==> src/rtl/ps2_pkg.sv <==
// Shared PS/2 definitions: FSM states, command bytes, LED bit positions
// and the frame parity helper.
package ps2_pkg;

  typedef enum logic [2:0] {
    IDLE,
    INHIBIT,
    SEND,
    ACK,
    WAIT_IDLE
  } tx_state_t;

  // Host commands and device responses
  localparam logic [7:0] CMD_SET_LED = 8'hED;
  localparam logic [7:0] CMD_ENABLE  = 8'hF4;
  localparam logic [7:0] CMD_RESET   = 8'hFF;
  localparam logic [7:0] RSP_ACK     = 8'hFA;
  localparam logic [7:0] RSP_RESEND  = 8'hFE;

  // Argument bits of CMD_SET_LED
  localparam int LED_SCROLL = 0;
  localparam int LED_NUM    = 1;
  localparam int LED_CAPS   = 2;

  // Falling edge that presents the parity bit; the next one releases data (stop).
  localparam logic [3:0] PARITY_EDGE = 4'd9;
  localparam logic [3:0] STOP_EDGE   = 4'd10;

  // Odd parity: data plus parity bit carry an odd number of ones.
  function automatic logic odd_parity(input logic [7:0] data);
    return ~^data;
  endfunction

endpackage

==> src/rtl/ps2_clk_filter.sv <==
// Pad synchronizer plus falling-edge qualifier for the PS/2 clock.
// An edge counts only after the clock has stayed low for three samples,
// so 1- and 2-cycle glitches never produce a fall.
module ps2_clk_filter
  import ps2_pkg::*;
(
  input  logic clk,
  input  logic reset,
  input  logic ps2_clk,
  input  logic ps2_dat,
  output logic fall,
  output logic clk_level,
  output logic dat
);

  logic [1:0] clk_sync_reg;
  logic [1:0] dat_sync_reg;
  logic [3:0] hist_reg;

  // Two-flop synchronizers (idle high) and the clock sample history, newest in bit 3
  always_ff @(posedge clk) begin
    if (reset) begin
      clk_sync_reg <= 2'b11;
      dat_sync_reg <= 2'b11;
      hist_reg     <= 4'b0000;
    end else begin
      clk_sync_reg <= {clk_sync_reg[0], ps2_clk};
      dat_sync_reg <= {dat_sync_reg[0], ps2_dat};
      hist_reg     <= {clk_sync_reg[1], hist_reg[3:1]};
    end
  end

  assign fall      = (hist_reg == 4'b0001);
  assign clk_level = clk_sync_reg[1];
  assign dat       = dat_sync_reg[1];

endmodule

==> src/rtl/ps2_host_tx.sv <==
// PS/2 host-to-device transmitter: inhibits the bus, sends start, 8 data
// bits LSB first, odd parity and stop, then checks the device ACK bit.
module ps2_host_tx
  import ps2_pkg::*;
#(
  parameter int CLK_FREQ   = 48000000,
  parameter int INHIBIT_US = 100,
  parameter int TIMEOUT_US = 15000
) (
  input  logic       clk,
  input  logic       reset,
  input  logic       ps2_clk,
  input  logic       ps2_dat,
  output logic       ps2_clk_oe,
  output logic       ps2_dat_oe,
  input  logic       tx_valid,
  input  logic [7:0] tx_data,
  output logic       tx_ready,
  output logic       busy,
  output logic       done,
  output logic       error
);

  localparam int CYC_PER_US     = CLK_FREQ / 1000000;
  localparam int INHIBIT_CYCLES = CYC_PER_US * INHIBIT_US;
  localparam int TIMEOUT_CYCLES = CYC_PER_US * TIMEOUT_US;
  localparam int CNT_MAX        = (INHIBIT_CYCLES > TIMEOUT_CYCLES) ? INHIBIT_CYCLES : TIMEOUT_CYCLES;
  localparam int CNT_W          = $clog2(CNT_MAX + 1);

  localparam logic [CNT_W-1:0] INHIBIT_LAST = CNT_W'(INHIBIT_CYCLES - 1);
  localparam logic [CNT_W-1:0] INHIBIT_HALF = CNT_W'(INHIBIT_CYCLES / 2);
  localparam logic [CNT_W-1:0] TIMEOUT_LAST = CNT_W'(TIMEOUT_CYCLES - 1);

  tx_state_t        state_reg, state_next;
  logic [CNT_W-1:0] cnt_reg;        // inhibit length, then SEND/ACK timeout
  logic [3:0]       bit_cnt_reg;    // qualified falling edges seen in SEND
  logic [8:0]       shift_reg;      // {parity, data}, shifted out LSB first
  logic             line_reg;       // data level currently presented in SEND
  logic             err_flag_reg;   // ACK bit was high
  logic             idle_prev_reg;  // both lines were high last cycle
  logic             done_reg;
  logic             error_reg;

  logic fall;
  logic clk_level;
  logic dat_level;
  logic timeout;
  logic idle_ok;

  ps2_clk_filter u_filter (
    .clk       (clk),
    .reset     (reset),
    .ps2_clk   (ps2_clk),
    .ps2_dat   (ps2_dat),
    .fall      (fall),
    .clk_level (clk_level),
    .dat       (dat_level)
  );

  assign timeout = ((state_reg == SEND) || (state_reg == ACK)) && (cnt_reg == TIMEOUT_LAST);
  assign idle_ok = idle_prev_reg && clk_level && dat_level;

  // State register
  always_ff @(posedge clk) begin
    if (reset) state_reg <= IDLE;
    else       state_reg <= state_next;
  end

  // Next-state logic; the timeout overrides any edge seen in the same cycle
  always_comb begin
    state_next = state_reg;
    case (state_reg)
      IDLE:      if (tx_valid) state_next = INHIBIT;
      INHIBIT:   if (cnt_reg == INHIBIT_LAST) state_next = SEND;
      SEND: begin
        if (timeout) state_next = IDLE;
        else if (fall && (bit_cnt_reg == PARITY_EDGE)) state_next = ACK;
      end
      ACK: begin
        if (timeout) state_next = IDLE;
        else if (fall) state_next = WAIT_IDLE;
      end
      WAIT_IDLE: if (idle_ok) state_next = IDLE;
      default:   state_next = IDLE;
    endcase
  end

  // Datapath: frame shifting, counters and the done/error pulses.
  // A missing ACK is remembered and reported when the bus goes idle, so the
  // error pulse lines up with busy falling just like done does.
  always_ff @(posedge clk) begin
    if (reset) begin
      cnt_reg       <= '0;
      bit_cnt_reg   <= '0;
      shift_reg     <= '0;
      line_reg      <= 1'b1;
      err_flag_reg  <= 1'b0;
      idle_prev_reg <= 1'b0;
      done_reg      <= 1'b0;
      error_reg     <= 1'b0;
    end else begin
      done_reg      <= 1'b0;
      error_reg     <= 1'b0;
      idle_prev_reg <= clk_level && dat_level;
      case (state_reg)
        IDLE: begin
          if (tx_valid) begin
            shift_reg    <= {odd_parity(tx_data), tx_data};
            bit_cnt_reg  <= '0;
            cnt_reg      <= '0;
            err_flag_reg <= 1'b0;
            line_reg     <= 1'b0;  // start bit
          end
        end
        INHIBIT: begin
          cnt_reg <= (cnt_reg == INHIBIT_LAST) ? '0 : cnt_reg + CNT_W'(1);
        end
        SEND, ACK: begin
          if (timeout) begin
            error_reg <= 1'b1;
          end else begin
            cnt_reg <= cnt_reg + CNT_W'(1);
            if (fall) begin
              if (state_reg == SEND) begin
                if (bit_cnt_reg != STOP_EDGE) bit_cnt_reg <= bit_cnt_reg + 4'd1;
                if (bit_cnt_reg == PARITY_EDGE) begin
                  line_reg <= 1'b1;  // stop bit: release data
                end else begin
                  line_reg  <= shift_reg[0];
                  shift_reg <= {1'b0, shift_reg[8:1]};
                end
              end else if (dat_level) begin
                err_flag_reg <= 1'b1;
              end
            end
          end
        end
        WAIT_IDLE: begin
          if (idle_ok) begin
            if (err_flag_reg) error_reg <= 1'b1;
            else              done_reg  <= 1'b1;
          end
        end
        default: ;
      endcase
    end
  end

  // Output decode: open-drain enables and handshake flags
  always_comb begin
    ps2_clk_oe = 1'b0;
    ps2_dat_oe = 1'b0;
    case (state_reg)
      INHIBIT: begin
        ps2_clk_oe = 1'b1;
        ps2_dat_oe = (cnt_reg >= INHIBIT_HALF);
      end
      SEND:    ps2_dat_oe = ~line_reg;
      default: ;
    endcase
    tx_ready = (state_reg == IDLE);
    busy     = (state_reg != IDLE);
    done     = done_reg;
    error    = error_reg;
  end

endmodule

==> config.mk <==
export PLATFORM = asap7
export DESIGN_NAME = ps2_host_tx
export DESIGN_NICKNAME = d
export VERILOG_FILES = /design/src/rtl/ps2_pkg.sv /design/src/rtl/ps2_clk_filter.sv /design/src/rtl/ps2_host_tx.sv
export SDC_FILE = /design/constraint.sdc
export NUM_CORES = 1
export LEC_CHECK = 0
export BUFFER_PORTS_ARGS = -buffer_cell BUFx4_ASAP7_75t_R
export CAP_MARGIN = 20
export CELL_PAD_IN_SITES_DETAIL_PLACEMENT = 0
export CELL_PAD_IN_SITES_GLOBAL_PLACEMENT = 1
export CORE_UTILIZATION = 35
export CORNER = WC
export CTS_CLUSTER_SIZE = 28
export DETAILED_ROUTE_END_ITERATION = 16
export PLACE_DENSITY_LB_ADDON = 0.1
export SLEW_MARGIN = 5
export SYNTH_ARGS = -nofsm -noshare
export SYNTH_HDL_FRONTEND = slang
export SYNTH_SLANG_ARGS = --single-unit
==> constraint.sdc <==
# times in ps, capacitances in fF
create_clock -name clk -period 1145 [get_ports clk]
set_input_delay 114.5 -clock clk [delete_from_list [all_inputs] [get_ports clk]]
set_output_delay 114.5 -clock clk [all_outputs]
set_load 2 [all_outputs]
# Word level (Yosys, flattened, before mapping)
# Index checks and enable logic that the tools add are counted.
# Widths: inputs -> output; s select.
# word_totals
register_bits	49
latchBits	0
ram_bits	0
romBits	0
in_bits	13
output_inout_bits	6
word_cells	100
mem_count	0
# classes
addsub	2
n_mul	0
n_div	0
order_cmp	1
n_eq_ne	21
shift	0
mux	42
bitwise	3
reduce_logical	19
# ops
operator	count
$mux 20	3
$pmux 20 s3	1
$mux 9	5
$mux 3	7
$add 20x1->20 const B	1
$eq 20x13->1 const B	1
$eq 20x20->1 const B	1
$ge 20x12->1 const B	1
$mux 4	5
$ne 2x2->1 const B	9
$pmux 9 s2	1
$reduce_and 6->1	3
$pmux 3 s5	1
$mux 1	14
$reduce_and 5->1	2
$pmux 1 s2	4
$pmux 4 s2	1
$reduce_xnor 8->1	1
$eq 3x2->1 const B	2
$reduce_bool 3->1	2
$logic_and 1x1->1	5
$add 4x1->4 const B	1
$eq 4x1->1 const B	1
$eq 4x4->1 const B	1
other kinds (13)	15

# Logic depth before layout (Yosys ltp)
# logic_depth
ltp_word	6
ltp_mapped	11
mapped_depth_nobuf	7

# Modules after synthesis
# Synthesis repeated with hierarchy kept, for this count alone.
# unflattened
hier_cells	294
area_unflattened_um2	38.418
# by_module_without_submodules
mod	n_inst	cells_each	area_each_um2	seq_area_each_um2
ps2_host_tx	1	272	34.628	11.956
ps2_clk_filter	1	22	3.791	2.333

# Least setup slack after synthesis
# No wires, ideal clock.
# synth_path
path_kind	register to register
startpoint	reg cnt_reg[0]
endpoint	reg cnt_reg[11]
setup_ps	26.9
arrival_time_ps	487.7
t_required_ps	1118.1
setup_slack_ps	630.5
path_stages_with_launch	9
path_buffers	2
period_less_slack_ps	514.5
cell_sequence	DFFHQNx1 OR3x2 OR5x1 OR4x1 BUFx6f NAND2x2 OA21x2 OA211x2 BUFx6f
# synth_via
elab_chain_cells	4
elab_cells_between_ends	9
classes_between	1 x add/sub; 3 x eq/ne; 3 x mux; 2 x reduce/logical
# synth_lines
item	line	text
start: declaration	ps2_host_tx.sv:35	logic [CNT_W-1:0] cnt_reg;
start signal: assignment	ps2_host_tx.sv:116	cnt_reg <= (cnt_reg == INHIBIT_LAST) ? '0 : cnt_reg + CNT_W'(1);
start signal: assignment	ps2_host_tx.sv:122	cnt_reg <= cnt_reg + CNT_W'(1);
parallel branches: the longest is 4 deep, another holds $add 20x1->20	-	
# Parallel ways; which one is timed is not known. The select of a mux whose other input is x is not followed.
# A chain may end at the register's enable or synchronous reset.

# Worst setup path in the final report
# layout_path
startpoint	reg cnt_reg[0]
endpoint	reg cnt_reg[14]
# The elaborated chain is that of the path after synthesis.

==> flow_metrics.tcl <==
set metrics [dict create \
    fin_util_pct 38.49 \
    clock-skew-final_ps 11.29 \
    cpMaxStageDelayCell "OR4x1" \
    holdPathStages 2 \
    ys_ff_latch 49 \
    r2r_cells 6 \
    grt_max_degree 30 \
    synth_xor_xnor_area_share_pct 6.916 \
    grt_overflow_total 0 \
    post_drt_wl_per_cell_um 1.886 \
    status "completed" \
    ctsHoldBuffers 0 \
    min_to "u_filter.clk_sync_reg[0]" \
    post_dp_cell_area_um2 41.67 \
    cts_buffer_depth 2 \
    fin_setup_tns_ps 0 \
    yosysSeqAreaShare_pct 36.24 \
    num_rows 39 \
    min_path_type "primary input to flip-flop" \
    setup_ws_ps 501.0 \
    netlist_instances 302 \
    synthAdderAreaFrac_pct 0 \
    wl_um 730 \
    drt-initial-drc-count 41 \
    coreArea_um2 111.5 \
    ys_async_sr_fraction_pct 0 \
    fin_crit_sh_pct 56.24 \
    setup_violations 0 \
    grt_pass1_vias 2420 \
    cts_buffers 5 \
    dr.pass1.iters 4 \
    route.detailed.drc 0 \
    rsz0062_at_grt "false" \
    cap_viol_max_count 0 \
    worst_pin_slew_ps 214.3 \
    dieArea_um2 159.1 \
    die_h_um 12.61 \
    synth_nets 315 \
    cts_root_buf "BUFx2" \
    ctsHtreeMaxLevel 2 \
    pre_cts_ws_ps 515.2 \
    io_pins 19 \
    initial_core_util_pct 35.37 \
    hp-start "ps2_clk" \
    grt_usage_pct 5.641 \
    max_stage_delay_ps 131 \
    area_delta_synth_final_pct 8.803 \
    port_buffers 18 \
    hpwl_um 528.4 \
    period_needed_ps 644.0 \
    yosys.area_share.simple_pct 29.25 \
    synth_compound_area_share_pct 18.71 \
    cp_num_buf_inv 0 \
    worstPathRequired_ps 1213 \
    reg2reg_slack_ps 501 \
    startpoint "cnt_reg[0]" \
    synth_comb_area_leader "simple AND/OR/NAND/NOR gates" \
    nets 321 \
    p_leak_nw 509.6 \
    drive_above_1_share_pct 30.42 \
    synth_warnings 1 \
    cts_tree "built" \
    gp_congestion 0.5394 \
    yosysTopAreaCell "DFFHQNx1" \
    max_slew_margin_pct 33.04 \
    clock_latency_ps 91 \
    critPathCaptureType "flip-flop" \
    cp_max_fo 17 \
    drt-vias-per-instance 6.705 \
    fmax_ghz 1.553 \
    grt_first_pass_wirelength_um 1181 \
    synthFlopType "DFFHQNx1" \
    synth_area_um2 39.42 \
    power_density_mw_per_mm2 2808 \
    r2r-end "cnt_reg[14]" \
    clock_sinks 49 \
    synth_top_area_share_pct 36.24 \
    path_cells "OR3x2 > OR5x1 > OR4x1 > NAND2x2 > OA21x2 > OA211x2" \
    ant_nets 0 \
    avgSynthCellArea_um2 0.1305 \
    timing.rr.start "cnt_reg[0]" \
    die_w_um 12.61 \
    vias 2595 \
    synth_area_leaders "DFFHQNx1, XNOR2x2, AOI211x1, AND2x2, NAND2x1" \
    hold_viol_final 0 \
    crit_family "simple AND/OR/NAND/NOR gates" \
    post-route-cell-area_um2 42.89 \
    finalPower_mw 0.1204 \
    critPathArrivalTime_ps 712 \
    cts.clk_slew.worst_paths_ps 80 \
    peakVddDrop_v 0.0009903 \
    final_max_slew_viol_count 0 \
    largest_reg_flops 20 \
    cp-start-kind "flip-flop" \
    cts_setup_buffers 0 \
    num_antenna_cells 0 \
    ys_types 33 \
    ctsResizeCount 0 \
    critical_path_class "flip-flop to flip-flop" \
]
## worst register-to-register path: cells and delay by family, from the launching register on
kind	cells	stage delay [ps]
flops	1	116
compound gates	2	137
simple gates	4	370
## layout by cell type, fill, tap and decap left out, drive strengths merged
cell,count
CKINVDC,1
BUF,25
OR2,3
XNOR2,17
AO21,11
AOI211,10
INV,36
OR3,12
AND4,10
AO221,3
OA211,14
OR4,13
AOI21,9
AND2,20
AND5,4
OAI21,5
AO32,2
AND3,11
NOR2,16
NOR3,1
OA21,7
OR5,8
NAND3,1
NAND2,21
DFFHQN,49
## routing by layer
layer / track usage (%) / wire (um)
M2: 14.35 / 356
M3: 10.21 / 328
M4: 1.554 / 28
M5: 1.555 / 17
M6: 0 / 0
M7: 0 / 0
## stage by stage
step | instances | hold WS [ps]
detailed placement | 379 | 66.34
finish | 387 | 54.08
floorplan | 302 | 64.46
global route | 387 | 43.35
CTS | 387 | 50.12
global placement | 379 | 64.87
## area by class of cell
cell class | instances | area, um^2
clock buffer | 6 | 0.8019
clock inverter | 2 | 0.4228
fill | 562 | 68.56
inverter | 35 | 1.560
multi-input combinational | 198 | 21.64
sequential | 49 | 14.29
tap | 78 | 2.274
timing repair buffer | 19 | 1.910
## kinds of logic after synthesis
logic type                count (synthesis)
and+or+nand+nor                         120
AOI/OAI and AO/OA                        61
buffers and inverters                    55
DFF                                      49
xor gates and xnor gates                 17
## Yosys cell counts, drive strengths merged (4+ instances only)
master	count
AND2	20
AND3	11
AND4	10
AND5	4
AO21	11
AOI21	9
AOI211	10
BUF	20
DFFHQN	49
INV	35
NAND2	21
NOR2	16
OA21	7
OA211	14
OAI21	5
OR3	12
OR4	13
OR5	8
XNOR2	17
## where the power goes
| part | total (mW) | leakage [nW] | internal (mW) | switching, mW |
|---|---|---|---|---|
| combinational | 0.0428 | 360 | 0.0186 | 0.0238 |
| clock | 0.0261 | 18.3 | 0.0116 | 0.0145 |
| sequential | 0.0515 | 132 | 0.0471 | 0.00427 |
## worst max-delay path by stage
stage,cells past startpoint,end,slack [ps]
3_3_place_gp,6,cnt_reg[7],522
2_1_floorplan,8,cnt_reg[11],630
4_1_cts,6,cnt_reg[14],501
5_1_grt,6,cnt_reg[14],484
6_report,6,cnt_reg[14],501
3_5_place_dp,6,cnt_reg[6],515
No activity file was read; power rests on OpenSTA's default activity.
